`src/rtl/eeprom_pkg.sv`:
```
// -----------------------------------------------------------------------------
// eeprom_pkg
// Shared definitions for the EEPROM self-test command source: FSM state
// encoding, command-type constants and the default EEPROM word-address width.
// No ports (package).
// -----------------------------------------------------------------------------
package eeprom_pkg;

  localparam int unsigned EEPROM_ADDR_WIDTH = 16;

  // Driver command type carried on o_ctrl_type.
  localparam logic CMD_WR = 1'b0;
  localparam logic CMD_RD = 1'b1;

  typedef enum logic [2:0] {
    S_IDLE,
    S_WR_CMD,
    S_WR_DATA,
    S_WR_WAIT,
    S_RD_CMD,
    S_RD_DATA,
    S_FIN
  } state_t;

endpackage

```
`src/rtl/eeprom_selftest_gen_if.sv`:
```
// -----------------------------------------------------------------------------
// eeprom_selftest_gen_if
// Command / write-data / read-data bundle between a command source and the
// EEPROM driver. Signal names carry the command source's point of view.
//   master : command source (drives command + write data, takes ready + read data)
//   slave  : EEPROM driver
// Parameter P_ADDR_WIDTH : width of the EEPROM word address.
// -----------------------------------------------------------------------------
interface eeprom_selftest_gen_if #(
  parameter int unsigned P_ADDR_WIDTH = eeprom_pkg::EEPROM_ADDR_WIDTH
);
  logic [2:0]              o_ctrl_slave_addr;
  logic [P_ADDR_WIDTH-1:0] o_ctrl_rw_addr;
  logic [7:0]              o_ctrl_num;
  logic                    o_ctrl_type;
  logic                    o_ctrl_valid;
  logic                    i_ctrl_ready;
  logic [7:0]              o_ctrl_wr_data;
  logic                    o_ctrl_wr_sop;
  logic                    o_ctrl_wr_eop;
  logic                    o_ctrl_wr_valid;
  logic [7:0]              i_ctrl_rd_data;
  logic                    i_ctrl_rd_valid;

  modport master (
    output o_ctrl_slave_addr, o_ctrl_rw_addr, o_ctrl_num, o_ctrl_type, o_ctrl_valid,
    output o_ctrl_wr_data, o_ctrl_wr_sop, o_ctrl_wr_eop, o_ctrl_wr_valid,
    input  i_ctrl_ready, i_ctrl_rd_data, i_ctrl_rd_valid
  );

  modport slave (
    input  o_ctrl_slave_addr, o_ctrl_rw_addr, o_ctrl_num, o_ctrl_type, o_ctrl_valid,
    input  o_ctrl_wr_data, o_ctrl_wr_sop, o_ctrl_wr_eop, o_ctrl_wr_valid,
    output i_ctrl_ready, i_ctrl_rd_data, i_ctrl_rd_valid
  );
endinterface

```
`src/rtl/eeprom_pattern_gen.sv`:
```
// -----------------------------------------------------------------------------
// eeprom_pattern_gen
// Test pattern byte for a given byte index: data = (P_SEED + idx) mod 256.
// A single instance feeds both the write stream and the read-back compare so
// the two can never disagree on the pattern.
//   idx  in  8  byte index within the transfer
//   data out 8  pattern byte
// -----------------------------------------------------------------------------
module eeprom_pattern_gen #(
  parameter logic [7:0] P_SEED = 8'h5A
) (
  input  logic [7:0] idx,
  output logic [7:0] data
);
  assign data = P_SEED + idx;
endmodule

```
`src/rtl/eeprom_selftest_gen.sv`:
```
// -----------------------------------------------------------------------------
// eeprom_selftest_gen
// EEPROM self-test command source. On i_start it writes a P_LEN-byte
// incrementing pattern at P_START_ADDR, waits P_WR_WAIT cycles for the
// internal write, reads the range back and counts mismatching bytes.
//
// Ports:
//   clk        in   system clock
//   rst        in   synchronous active-high reset
//   i_start    in   single-cycle start request (ignored while busy)
//   o_busy     out  high from start accept until the end of o_done
//   o_done     out  one-cycle pulse at test end
//   o_pass     out  last test result, valid from o_done until next start
//   o_err_cnt  out  mismatching bytes in last test, saturating at 255
//   o_timeout  out  read watchdog fired (only with EEPROM_SELFTEST_TIMEOUT_EN)
//   ctrl       master modport towards the EEPROM driver
//
// Optional feature, macro EEPROM_SELFTEST_TIMEOUT_EN: read-phase watchdog of
// P_TIMEOUT cycles that forces a failing finish.
// -----------------------------------------------------------------------------
module eeprom_selftest_gen
  import eeprom_pkg::*;
#(
  parameter int unsigned           P_ADDR_WIDTH = EEPROM_ADDR_WIDTH,
  parameter logic [2:0]            P_SLAVE_ADDR = 3'b000,
  parameter logic [P_ADDR_WIDTH-1:0] P_START_ADDR = '0,
  parameter int unsigned           P_LEN        = 8,
  parameter logic [7:0]            P_SEED       = 8'h5A,
  parameter int unsigned           P_WR_WAIT    = 250000,
  parameter int unsigned           P_TIMEOUT    = 1000000
) (
  input  logic       clk,
  input  logic       rst,
  input  logic       i_start,
  output logic       o_busy,
  output logic       o_done,
  output logic       o_pass,
  output logic [7:0] o_err_cnt,
`ifdef EEPROM_SELFTEST_TIMEOUT_EN
  output logic       o_timeout,
`endif
  eeprom_selftest_gen_if.master ctrl
);

  if (P_LEN < 1 || P_LEN > 255) begin : g_bad_len
    $error("eeprom_selftest_gen: P_LEN must be 1..255");
  end
  if (P_TIMEOUT == 0) begin : g_bad_timeout
    $error("eeprom_selftest_gen: P_TIMEOUT must be non-zero");
  end

  localparam logic [7:0] LAST_IDX = 8'(P_LEN - 1);

  state_t      state, state_nxt;
  logic [7:0]  idx;        // byte index, shared by write stream and read compare
  logic [31:0] wait_cnt;
  logic [7:0]  err_cnt;
  logic        pass;
  logic [7:0]  exp_byte;
  logic        cmd_hs;
  logic        rd_beat;
  logic        rd_mismatch;
  logic        last_beat;
  logic        wd_expired;

  eeprom_pattern_gen #(.P_SEED(P_SEED)) u_pattern (
    .idx  (idx),
    .data (exp_byte)
  );

  assign cmd_hs      = ctrl.o_ctrl_valid & ctrl.i_ctrl_ready;
  assign rd_beat     = (state == S_RD_DATA) & ctrl.i_ctrl_rd_valid;
  assign rd_mismatch = rd_beat & (ctrl.i_ctrl_rd_data != exp_byte);
  assign last_beat   = (idx == LAST_IDX);

`ifdef EEPROM_SELFTEST_TIMEOUT_EN
  // wd_cnt holds the number of cycles since the last handshake / read byte,
  // so reaching P_TIMEOUT on the next cycle means the limit has elapsed.
  logic [31:0] wd_cnt;
  logic        timeout_q;
  logic        rd_phase;

  assign rd_phase   = (state == S_RD_CMD) | (state == S_RD_DATA);
  assign wd_expired = rd_phase & ~(cmd_hs | rd_beat) & (wd_cnt + 32'd1 >= P_TIMEOUT);
  assign o_timeout  = timeout_q;

  always_ff @(posedge clk) begin
    if (rst) begin
      wd_cnt    <= '0;
      timeout_q <= 1'b0;
    end else begin
      if (!rd_phase)               wd_cnt <= '0;
      else if (cmd_hs || rd_beat)  wd_cnt <= 32'd1;
      else                         wd_cnt <= wd_cnt + 32'd1;

      if (state == S_IDLE && i_start) timeout_q <= 1'b0;
      else if (wd_expired)            timeout_q <= 1'b1;
    end
  end
`else
  assign wd_expired = 1'b0;
`endif

  // Next-state logic.
  always_comb begin
    // NOTE: default first so every path assigns state_nxt and no latch is inferred.
    state_nxt = state;
    unique case (state)
      S_IDLE:    if (i_start)                           state_nxt = S_WR_CMD;
      S_WR_CMD:  if (ctrl.i_ctrl_ready)                 state_nxt = S_WR_DATA;
      S_WR_DATA: if (last_beat)                         state_nxt = S_WR_WAIT;
      S_WR_WAIT: if (wait_cnt + 32'd1 >= P_WR_WAIT)     state_nxt = S_RD_CMD;
      S_RD_CMD:  if (ctrl.i_ctrl_ready)                 state_nxt = S_RD_DATA;
                 else if (wd_expired)                   state_nxt = S_FIN;
      S_RD_DATA: if (rd_beat && last_beat)              state_nxt = S_FIN;
                 else if (wd_expired)                   state_nxt = S_FIN;
      S_FIN:                                            state_nxt = S_IDLE;
      default:                                          state_nxt = S_IDLE;
    endcase
  end

  // Outputs are decoded from state so every field is stable while waiting
  // for ready and returns to its idle value on reset.
  assign ctrl.o_ctrl_slave_addr = P_SLAVE_ADDR;
  assign ctrl.o_ctrl_rw_addr    = P_START_ADDR;
  assign ctrl.o_ctrl_valid      = (state == S_WR_CMD) | (state == S_RD_CMD);
  assign ctrl.o_ctrl_type       = (state == S_RD_CMD) ? CMD_RD : CMD_WR;
  assign ctrl.o_ctrl_num        = ctrl.o_ctrl_valid ? 8'(P_LEN) : 8'h00;
  assign ctrl.o_ctrl_wr_valid   = (state == S_WR_DATA);
  assign ctrl.o_ctrl_wr_data    = ctrl.o_ctrl_wr_valid ? exp_byte : 8'h00;
  assign ctrl.o_ctrl_wr_sop     = ctrl.o_ctrl_wr_valid & (idx == 8'h00);
  assign ctrl.o_ctrl_wr_eop     = ctrl.o_ctrl_wr_valid & last_beat;

  assign o_busy    = (state != S_IDLE);
  assign o_done    = (state == S_FIN);
  assign o_pass    = pass;
  assign o_err_cnt = err_cnt;

  always_ff @(posedge clk) begin
    if (rst) begin
      state    <= S_IDLE;
      idx      <= '0;
      wait_cnt <= '0;
      err_cnt  <= '0;
      pass     <= 1'b0;
    end else begin
      // NOTE: non-blocking assignments keep every register reading pre-edge values.
      state <= state_nxt;
      unique case (state)
        S_IDLE: begin
          if (i_start) begin
            idx     <= '0;
            err_cnt <= '0;
            pass    <= 1'b0;
          end
        end
        S_WR_DATA: begin
          idx      <= last_beat ? 8'h00 : idx + 8'd1;
          wait_cnt <= '0;
        end
        S_WR_WAIT: wait_cnt <= wait_cnt + 32'd1;
        S_RD_CMD:  idx      <= '0;
        S_RD_DATA: begin
          if (rd_beat) idx <= idx + 8'd1;
          if (rd_mismatch && err_cnt != 8'hFF) err_cnt <= err_cnt + 8'd1;
        end
        default: ;
      endcase

      // Result is latched on entry to FIN so it is visible alongside o_done;
      // a mismatch on the final byte is folded in here since err_cnt lags.
      if (state_nxt == S_FIN && state != S_FIN)
        pass <= ~wd_expired & ~rd_mismatch & (err_cnt == 8'h00);
    end
  end

endmodule

```
`src/flat_wrapper.sv`:
```
// flat-port wrapper written by rule: the top's interface ports become plain ports
module eeprom_selftest_gen_flat import eeprom_pkg::*;
#(
  parameter int unsigned           P_ADDR_WIDTH = EEPROM_ADDR_WIDTH,
  parameter logic [2:0]            P_SLAVE_ADDR = 3'b000,
  parameter logic [P_ADDR_WIDTH-1:0] P_START_ADDR = '0,
  parameter int unsigned           P_LEN        = 8,
  parameter logic [7:0]            P_SEED       = 8'h5A,
  parameter int unsigned           P_WR_WAIT    = 250000,
  parameter int unsigned           P_TIMEOUT    = 1000000
)
  (clk, rst, i_start, o_busy, o_done, o_pass, o_err_cnt, ctrl_o_ctrl_slave_addr, ctrl_o_ctrl_rw_addr, ctrl_o_ctrl_num, ctrl_o_ctrl_type, ctrl_o_ctrl_valid, ctrl_o_ctrl_wr_data, ctrl_o_ctrl_wr_sop, ctrl_o_ctrl_wr_eop, ctrl_o_ctrl_wr_valid, ctrl_i_ctrl_ready, ctrl_i_ctrl_rd_data, ctrl_i_ctrl_rd_valid);
  eeprom_selftest_gen_if #(.P_ADDR_WIDTH(P_ADDR_WIDTH)) ctrl_i ();
  input  logic clk;
  input  logic rst;
  input  logic i_start;
  output logic o_busy;
  output logic o_done;
  output logic o_pass;
  output logic [7:0] o_err_cnt;
  output wire logic [$bits(ctrl_i.o_ctrl_slave_addr)-1:0] ctrl_o_ctrl_slave_addr;
  output wire logic [$bits(ctrl_i.o_ctrl_rw_addr)-1:0] ctrl_o_ctrl_rw_addr;
  output wire logic [$bits(ctrl_i.o_ctrl_num)-1:0] ctrl_o_ctrl_num;
  output wire logic [$bits(ctrl_i.o_ctrl_type)-1:0] ctrl_o_ctrl_type;
  output wire logic [$bits(ctrl_i.o_ctrl_valid)-1:0] ctrl_o_ctrl_valid;
  output wire logic [$bits(ctrl_i.o_ctrl_wr_data)-1:0] ctrl_o_ctrl_wr_data;
  output wire logic [$bits(ctrl_i.o_ctrl_wr_sop)-1:0] ctrl_o_ctrl_wr_sop;
  output wire logic [$bits(ctrl_i.o_ctrl_wr_eop)-1:0] ctrl_o_ctrl_wr_eop;
  output wire logic [$bits(ctrl_i.o_ctrl_wr_valid)-1:0] ctrl_o_ctrl_wr_valid;
  input wire logic [$bits(ctrl_i.i_ctrl_ready)-1:0] ctrl_i_ctrl_ready;
  input wire logic [$bits(ctrl_i.i_ctrl_rd_data)-1:0] ctrl_i_ctrl_rd_data;
  input wire logic [$bits(ctrl_i.i_ctrl_rd_valid)-1:0] ctrl_i_ctrl_rd_valid;
  assign ctrl_o_ctrl_slave_addr = ctrl_i.o_ctrl_slave_addr;
  assign ctrl_o_ctrl_rw_addr = ctrl_i.o_ctrl_rw_addr;
  assign ctrl_o_ctrl_num = ctrl_i.o_ctrl_num;
  assign ctrl_o_ctrl_type = ctrl_i.o_ctrl_type;
  assign ctrl_o_ctrl_valid = ctrl_i.o_ctrl_valid;
  assign ctrl_o_ctrl_wr_data = ctrl_i.o_ctrl_wr_data;
  assign ctrl_o_ctrl_wr_sop = ctrl_i.o_ctrl_wr_sop;
  assign ctrl_o_ctrl_wr_eop = ctrl_i.o_ctrl_wr_eop;
  assign ctrl_o_ctrl_wr_valid = ctrl_i.o_ctrl_wr_valid;
  assign ctrl_i.i_ctrl_ready = ctrl_i_ctrl_ready;
  assign ctrl_i.i_ctrl_rd_data = ctrl_i_ctrl_rd_data;
  assign ctrl_i.i_ctrl_rd_valid = ctrl_i_ctrl_rd_valid;
  eeprom_selftest_gen #(.P_ADDR_WIDTH(P_ADDR_WIDTH), .P_SLAVE_ADDR(P_SLAVE_ADDR), .P_START_ADDR(P_START_ADDR), .P_LEN(P_LEN), .P_SEED(P_SEED), .P_WR_WAIT(P_WR_WAIT), .P_TIMEOUT(P_TIMEOUT)) u_core (.clk(clk), .rst(rst), .i_start(i_start), .o_busy(o_busy), .o_done(o_done), .o_pass(o_pass), .o_err_cnt(o_err_cnt), .ctrl(ctrl_i));
endmodule
```
`config.mk`:
```
export PLATFORM = asap7
export DESIGN_NAME = eeprom_selftest_gen_flat
export DESIGN_NICKNAME = d
export VERILOG_FILES = /design/src/rtl/eeprom_pkg.sv /design/src/rtl/eeprom_selftest_gen_if.sv /design/src/rtl/eeprom_pattern_gen.sv /design/src/rtl/eeprom_selftest_gen.sv /design/src/flat_wrapper.sv
export SDC_FILE = /design/constraint.sdc
export NUM_CORES = 1
export LEC_CHECK = 0
export BUFFER_PORTS_ARGS = -buffer_cell BUFx2_ASAP7_75t_R
export CAP_MARGIN = 10
export CORE_MARGIN = 1
export CORE_UTILIZATION = 60
export CORNER = TC
export DETAILED_ROUTE_END_ITERATION = 8
export MAX_ROUTING_LAYER = M5
export PLACE_DENSITY_LB_ADDON = 0.05
export SYNTH_ARGS = -nofsm -noshare
export SYNTH_HDL_FRONTEND = slang
export SYNTH_HIERARCHICAL = 1
export SYNTH_MINIMUM_KEEP_SIZE = 0
export SYNTH_SLANG_ARGS = --single-unit
```
`constraint.sdc`:
```
# times in ps, capacitances in fF
create_clock -name clk -period 630 [get_ports clk]
set_input_delay 31.5 -clock clk [delete_from_list [all_inputs] [get_ports clk]]
set_output_delay 31.5 -clock clk [all_outputs]
set_load 5 [all_outputs]
```
==> results of run 1 <==
[per-layer routing]
layer,wire length (µm),vias up,track usage [%],part of all wire (%)
M1,-,1641,-,-
M2,413,2147,20.6,40
M3,512,204,19.5,50
M4,80,34,2.16,7.8
M5,25,0,2.05,2.4
M6,0,0,-,0
M7,0,-,-,0
[final timing paths]
path                                         start  slack (ps)  cells after the start                   to
worst max-delay path            u_core/wait_cnt[3]         186                      7      u_core/state[1]
worst min-delay path                       i_start          20                      4  u_core/o_err_cnt[7]
worst max register to register  u_core/wait_cnt[3]         186                      7      u_core/state[1]
worst min register to register       u_core/o_pass          66                      2        u_core/o_pass
[worst register-to-register path: cells and delay by family, from the launching register on]
family	cells	stage delay (ps)
compound gates	1	24
xor+xnor	1	35
flops	1	77
simple gates	5	300
[state kept, by name, summed over array words and instances, names as in the netlist]
register and flops:
u_core/state 3, u_core/idx 8, u_core/o_err_cnt 8, u_core/wait_cnt 32, u_core/o_pass 1
[kinds of logic (layout without fill, tap and decap cells)]
kind of cell	Yosys count	count (layout)
compound gates	120	120
xor+xnor	22	22
buf+inv	103	97
flops	52	52
other cells	1	26
simple gates	177	177
[synthesized netlist by cell type (2+ instances only)]
cell type | number | area, µm²
OR2x2 | 8 | 0.700
OR3x1 | 36 | 3.15
XOR2x2 | 11 | 1.76
NOR2x1 | 16 | 1.40
OA21x2 | 21 | 2.14
OA211x2 | 8 | 0.933
OA222x2 | 2 | 0.350
XOR2x1 | 2 | 0.350
AOI221x1 | 2 | 0.408
XNOR2x2 | 8 | 1.28
OAI22x1 | 7 | 1.02
AND2x2 | 34 | 2.97
AND5x1 | 3 | 0.350
AO21x1 | 36 | 3.15
DFFHQNx1 | 52 | 15.2
NAND2x1 | 14 | 1.22
AND3x1 | 20 | 1.75
AND4x1 | 5 | 0.510
NOR3x1 | 2 | 0.321
AO32x1 | 3 | 0.350
INVx1 | 51 | 2.23
OR5x1 | 6 | 0.700
AOI21x1 | 22 | 2.57
OAI21x1 | 10 | 1.17
NAND3x1 | 2 | 0.321
AO22x1 | 3 | 0.394
BUFx2 | 51 | 3.72
OR4x1 | 27 | 2.76
[power by group through the flow]
stage / Combinational (mW) / Sequential (mW) / Clock (mW)
6_report: 0.0315 / 0.0995 / 0.0553
5_1_grt: 0.0330 / 0.0997 / 0.0590
4_1_cts: 0.0315 / 0.0995 / 0.0565
3_5_place_dp: 0.0314 / 0.104 / 0
3_3_place_gp: 0.0313 / 0.104 / 0
2_1_floorplan: 0.0317 / 0.102 / 0
[layout make-up]
| class | instances | share of cell area [%] |
|---|---|---|
| Clock buffer | 7 | 1.33 |
| Clock inverter | 1 | 0.175 |
| Timing Repair Buffer | 38 | 4.75 |
| Tie cell | 26 | 1.95 |
| Tap cell | 70 | 3.50 |
| Multi-Input combinational cell | 319 | 58.5 |
| Inverter | 51 | 3.83 |
| Sequential cell | 52 | 26.0 |
[timing repair]
item / 4_1_cts / 5_1_grt
setup endpoints to repair: 0 / 0
endpoints found under the hold margin: 0 / 1
hold buffers: 0 / 1
[layout by cell type, fill, tap and decap left out, types with 5 or more instances in the layout]
master,count
DFFHQNx1,52
INVx1,51
BUFx2,43
OR3x1,36
AO21x1,36
AND2x2,34
OR4x1,27
TIELOx1,26
AOI21x1,22
OA21x2,21
AND3x1,20
NOR2x1,16
NAND2x1,14
XOR2x2,11
OAI21x1,10
OR2x2,8
XNOR2x2,8
OA211x2,8
OAI22x1,7
OR5x1,6
AND4x1,5
[metrics by stage]
step,cell area (µm²),cells
floorplan,56.5,500
detailed placement,57.3,555
finish,58.3,564
CTS,58.2,563
global placement,57.3,555
global route,58.3,564
==> results.cfg, run 1 <==
[synth]
synth.avg_cell_area_um2 = 0.117
ys_seq_area_share_pct = 27.4
netlist-cell-type-count = 41
synth_simple_gate_area_share_pct = 30.7
synth_xor_area_share_pct = 6.45
synthFlopType = DFFHQNx1
syn_inst = 475
synth-seq-cells = 52
synth_compound_area_share_pct = 24.4
synth_warnings = 34
netlist_area_um2 = 55.4
async_flop_share_pct = 0
synth_comb_area_leader = simple AND/OR/NAND/NOR gates
synthAdderAreaFrac_pct = 0

[routing]
ant_nets = 0
drtIter0Drc = 78
vias = 4026
routed_wl_mm = 1.03
viasPerCell = 7.14
drc_errors = 0
routedWlPerCell_um = 1.83
drtPass1Iterations = 3

[power]
intPower_mw = 0.130
seq_power_share_pct = 53.4
comb_power_share_pct = 16.9
p_sw_share_pct = 30.1
clkPwrFrac_pct = 29.7
ir_worst_vdd_uv = 1130
powerDensity_nw_per_um2 = 3200
power_mw = 0.186
p_switching_mw = 0.0561
p_leak_nw = 54.9

[clock_network]
clock_sinks = 52
cts_setup_buffers = 0
clockBufferDepth = 2
numCtsBuffers = 5
cts-root-buf = BUFx2
cts_tree = done
clkSlewWorstSetupHoldPaths_ps = 51
cts_htree_levels = 2
clk_latency_ps = 61
cts-resized-gates = 0

[timing]
worst_pin_slew_ps = 182
fin_skew_ps = 7.38
setup_ws_ps = 186
holdWs_ps = 20.0
setup_tns_ps = 0
setup_viol = 0
maxSlewHeadroom_pct = 43.2
slew_viol_final = 0
period_minus_slack_ps = 444
rsz0062_at_grt = no
hold_viol = 0
fin_crit_sh_pct = 70.5
timing.fmax_ghz = 2.25

[placement]
dp_slack_ps = 189
portBuffers = 37
dpl.hpwl_um = 749
place.gp.congestion = 0.562

[finish]
fillers = 514
finish.utilization_pct = 64.5
diodes = 0
drive_gt1_share_pct = 29.6
regArea_um2 = 15.2
multi_input_area_um2 = 34.1
areaGrowthSynthToFinish_pct = 5.27
final_nets = 506

[grt]
grt_pass1_wl_mm = 1.65
grt_pass1_vias = 3676
gr-usage-all-layers_pct = 11.9
overflow = 0
grt_max_degree = 31

[critical_path]
path_class = register to register
crit_required_ps = 680
crit_path_top_delay_cell = DFFHQNx1
critPathLaunchType = register
slowest_delay_ps = 77
critPathMostFrequentCell = OR5x1
crit_buf_inv = 0
cpLargestDelayFamily = simple AND/OR/NAND/NOR gates
cp_max_fo = 15
path_cells = OR5x1 -> OR5x1 -> OR3x2 -> OR3x1 -> XNOR2x2 -> AND5x2 -> AO22x2
cp.arrival_ps = 494
crit_path_end_kind = register

[worst_hold_path]
hold_class = primary input to register

[die]
rows = 35
die_w_um = 11.6
dieHeight_um = 11.6
core_area_um2 = 90.3
start_util_pct = 61.3
die_area_um2 = 135
io_pins = 64

[status]
status = completed

[flow_run]
maxCapViolations = 0
Power figures use the tool's default switching activity.
==> run 2: changes to the inputs <==
CORE_UTILIZATION = 58   (was 60)
clock period = 450 ps   (was 630 ps; I/O delays follow)
==> run 2 against run 1 <==
Combinational power up 52%; sequential cell count unchanged; die area up 2.9%; non-clock buffer count up 10; sequential power up 39%; clock skew down 1.2 ps.
==> results.cfg, run 2 (synthesis gave the netlist of run 1 again) <==
[die]
die_w_um = 11.8
dieHeight_um = 11.8
die_area_um2 = 139
rows = 35
io_pins = 64
core_area_um2 = 91.9
start_util_pct = 60.3

[finish]
final_common_cell = DFFHQNx1
multi_input_area_um2 = 34.1
areaGrowthSynthToFinish_pct = 7.08
largest_register = u_core/wait_cnt
fillers = 553
final_nets = 516
drive_gt1_share_pct = 30.8
layout_common_cells = DFFHQNx1 (52), INVx1 (51), BUFx2 (43)
final_area_um2 = 59.3
diodes = 0
regArea_um2 = 15.2
largest_register_ffs = 32

[grt]
gr-usage-all-layers_pct = 12.5
grt_pass1_wl_mm = 1.79
grt_pass1_vias = 3930
grt_max_degree = 30
overflow = 0

[critical_path]
critPathLaunchType = register
crit_path_end_kind = register
path_class = register to register
slowest_delay_ps = 76
cp_max_fo = 15
path_cells = OR5x1 -> OR5x1 -> OR3x2 -> OR3x1 -> XNOR2x2 -> AND5x2 -> AO22x2
crit_path_top_delay_cell = DFFHQNx1
cp.arrival_ps = 469
r2r_cells = 7
critPathMostFrequentCell = OR5x1
crit_required_ps = 497

[routing]
drtIter0Drc = 86
ant_nets = 0
routedWlPerCell_um = 1.89
viasPerCell = 7.23
drc_errors = 0
drtPass1Iterations = 4
routed_wl_mm = 1.08
vias = 4144

[clock_network]
cts-resized-gates = 0
cts_htree_levels = 2
cts-root-buf = BUFx2
numCtsBuffers = 5
clk_latency_ps = 59
clock_sinks = 52
cts-hold-fix-buffers = 1
clkSlewWorstSetupHoldPaths_ps = 49
cts_tree = done
cts_setup_buffers = 0
clockBufferDepth = 2

[timing]
maxSlewHeadroom_pct = 49.7
fin_skew_ps = 6.20
timing.fmax_ghz = 2.37
setup_tns_ps = 0
hold_viol = 0
setup_viol = 0
worst_pin_slew_ps = 161
period_minus_slack_ps = 422
slew_viol_final = 0
rsz0062_at_grt = no
fin_crit_sh_pct = 93.8

[worst_hold_path]
hold_class = primary input to register
min_path_cells = 4

[power]
ir_worst_vdd_uv = 1820
powerDensity_nw_per_um2 = 4600
p_leak_nw = 56.9

[placement]
portBuffers = 37
dpl.hpwl_um = 807
place.gp.congestion = 0.578
place_area_um2 = 58.2

[status]
status = completed

[flow_run]
maxCapViolations = 0
[run 2: final timing paths]
check	from	endpoint	slack, ps
worst max register to register	u_core/wait_cnt[0]	u_core/state[1]	28
worst max-delay path	u_core/wait_cnt[0]	u_core/state[1]	28
worst min-delay path	i_start	u_core/o_err_cnt[7]	16
worst min register to register	u_core/o_pass	u_core/o_pass	66
[run 2: final cells by class]
cell class                 instances  share of cell area, %
multi-input combinational        319                   57.5
sequential                        52                   25.6
timing repair buffer              48                   6.15
clock buffer                       7                   1.70
inverter                          51                   3.76
tie                               26                   1.92
tap                               70                   3.44
[run 2: where the power goes]
part	switching, mW	total, mW	internal [mW]
registers	0.00106	0.138	0.136
clock network	0.0445	0.0873	0.0427
logic	0.0324	0.0480	0.0155
[run 2: per-stage QoR]
step           utilization [%]  std cells  power [mW]  setup slack, ps  hold WS [ps]
2_1_floorplan                -        500       0.188             36.5          32.9
5_1_grt                   64.6        573       0.279             17.6          13.9
3_5_place_dp              63.4        565       0.192             37.0          67.1
4_1_cts                   64.6        573       0.273             28.8          14.3
6_report                  64.6        573       0.273             28.1          15.6
3_3_place_gp              63.4        565       0.191             40.8          66.6
[run 2: critical path, delay by kind of cell, from the launching register on]
family,cells,cell delay [ps]
compound gates,1,24
xor+xnor,1,35
flops,1,76
simple gates,5,270
[run 2: metal layers]
| layer | part of all wire, % | up-vias | global-route usage (%) | wire length (µm) |
|---|---|---|---|---|
| M7 | 0 | - | - | 0 |
| M6 | 0 | 0 | - | 0 |
| M5 | 1.8 | 0 | 1.42 | 19 |
| M4 | 9.0 | 26 | 2.25 | 98 |
| M3 | 50 | 229 | 21.1 | 546 |
| M2 | 39 | 2229 | 21.2 | 420 |
| M1 | - | 1660 | - | - |
==> run 3: changes to the inputs <==
SYNTH_HIERARCHICAL = not set   (was 1)
SYNTH_MINIMUM_KEEP_SIZE = not set   (was 0)
==> run 3 against run 2 <==
Routed wire length decreased by 3.8%; power fell by 8.5%; sequential cell count unchanged; highest routed layer unchanged; sequential share of layout area increased by 0.050 points; synthesized area up 2.1%; die area increased by 1.8%; global-route usage decreased by 0.37 points; first-iteration DRC count rose by 29%; critical path depth did not move; synthesized cell count increased by 2.3%.
==> results.cfg, run 3 <==
[placement]
portBuffers = 37
place.gp.congestion = 0.552
dpl.hpwl_um = 772
place_inst = 570

[critical_path]
crit_path_end_kind = register
slowest_delay_ps = 76
path_class = register to register
path_cells = OR4x1 -> OR4x1 -> OR3x1 -> XNOR2x1 -> AND4x1 -> AND5x1 -> AO32x2
cp_max_fo = 10
critPathMostFrequentCell = OR4x1
crit_required_ps = 497
crit_path_top_delay_cell = OR4x1
cp.arrival_ps = 445
critPathLaunchType = register
cpLargestDelayFamily = simple AND/OR/NAND/NOR gates
crit_buf_inv = 0

[clock_network]
cts_tree = done
cts-root-buf = BUFx2
numCtsBuffers = 5
cts-hold-fix-buffers = 0
cts_setup_buffers = 0
cts-resized-gates = 0
clkSlewWorstSetupHoldPaths_ps = 47
clock_sinks = 52
cts_htree_levels = 2
clk_latency_ps = 59
clockBufferDepth = 2

[grt]
gr-usage-all-layers_pct = 12.1
grt_max_degree = 31
grt_pass1_wl_mm = 1.73
overflow = 0
grt_pass1_vias = 3806

[synth]
synth_warnings = 1
async_flop_share_pct = 0
synth.avg_cell_area_um2 = 0.116
yosys.area.top_type_share_pct = 26.8
syn_inst = 486
netlist_area_um2 = 56.6
ys_seq_area_share_pct = 26.8
yosysMostFrequentCell = DFFHQNx1
netlist-cell-type-count = 39
yosysTopAreaCell = DFFHQNx1
synth_area_leaders = DFFHQNx1 (27%), BUFx2 (6.6%), OR3x1 (5.9%)
synth_common_cells = DFFHQNx1 (52), BUFx2 (51), INVx1 (43)
synth-seq-cells = 52
synthFlopType = DFFHQNx1

[timing]
maxSlewHeadroom_pct = 57.0
slew_viol_final = 0
holdWs_ps = 5.94
worst_pin_slew_ps = 138
fin_skew_ps = 6.01
fin_crit_sh_pct = 88.5
period_minus_slack_ps = 398
timing.fmax_ghz = 2.51
setup_viol = 0
setup_tns_ps = 0
hold_viol = 0
rsz0062_at_grt = no

[routing]
ant_nets = 0
wl_m3_um = 514
drc_errors = 0
drtPass1Iterations = 4
viasPerCell = 7.04
drtIter0Drc = 111
routedWlPerCell_um = 1.81
wl_m4_um = 86
wirelength_m2_um = 412
vias = 4061
routed_wl_mm = 1.04

[power]
p_leak_nw = 56.2
ir_worst_vdd_uv = 1370
powerDensity_nw_per_um2 = 4220

[die]
core_area_um2 = 95.5
io_pins = 64
die_area_um2 = 141
rows = 36
start_util_pct = 59.2
die_w_um = 11.9
dieHeight_um = 11.9

[flow_run]
maxCapViolations = 0

[worst_hold_path]
hold_class = primary input to register

[finish]
largest_register = u_core.wait_cnt
finalNonFillerCells = 577
diodes = 0
final_common_cell = DFFHQNx1
final_nets = 518
areaGrowthSynthToFinish_pct = 4.64
layout_common_cells = DFFHQNx1 (52), INVx1 (43), BUFx2 (42)
largest_register_ffs = 32
fillers = 567
drive_gt1_share_pct = 28.9

[status]
status = completed
-- run 3: cell families after synthesis --
| kind of cell | share of synthesized area (%) |
|---|---|
| buffers and inverters | 11.7 |
| and+or+nand+nor | 32.0 |
| AOI/OAI and AO/OA | 22.0 |
| other | 0.0773 |
| DFF | 26.8 |
| xor gates and xnor gates | 7.53 |
-- run 3: power by group --
group	leakage [nW]	internal [mW]	switching (mW)
clock	0.614	0.0195	0.0429
sequential	11.4	0.136	0.00125
combinational	44.2	0.0152	0.0344
-- run 3: per-layer routing --
layer | part of all wire (%) | up-vias | global-route usage [%]
M1 | - | 1658 | -
M2 | 40 | 2179 | 21.0
M3 | 49 | 192 | 19.4
M4 | 8.2 | 32 | 2.41
M5 | 2.9 | 0 | 2.26
M6 | 0 | 0 | -
M7 | 0 | - | -
-- run 3: final timing paths --
path / from / endpoint / slack, ps / cells after the start
worst max-delay path: u_core.wait_cnt[7] / u_core.state[0] / 52 / 7
worst min-delay path: i_start / u_core.o_err_cnt[7] / 6 / 4
worst min register to register: u_core.wait_cnt[30] / u_core.wait_cnt[30] / 63 / 1
worst max register to register: u_core.wait_cnt[7] / u_core.state[0] / 52 / 7
-- run 3: worst register-to-register path, delay by kind of cell (launching register included) --
kind	cells	stage delay [ps]
AND/OR/NAND/NOR	5	262
XOR/XNOR	1	24
AO/OA/AOI/OAI	1	29
flip-flops	1	73
-- run 3: metrics by stage --
stage | setup WS, ps | utilization, % | cell area, µm² | power (mW)
final | 51.8 | 62.0 | 59.2 | 0.250
after floorplan | 78.6 | - | 57.6 | 0.190
after global routing | 41.7 | 62.0 | 59.2 | 0.256
after global placement | 60.3 | 61.3 | 58.6 | 0.193
after detailed placement | 55.7 | 61.3 | 58.6 | 0.194
after CTS | 52.2 | 62.0 | 59.2 | 0.251
-- run 3: area by class of cell --
cell class / instances / area (µm²) / share of cell area [%]
tie cells: 26 / 1.14 / 1.92
flip-flops and latches: 52 / 15.2 / 25.6
multi-input cells: 330 / 34.8 / 58.7
clock buffers: 7 / 0.598 / 1.01
inverters: 44 / 1.94 / 3.28
well taps: 72 / 2.10 / 3.55
repair buffers: 46 / 3.48 / 5.89
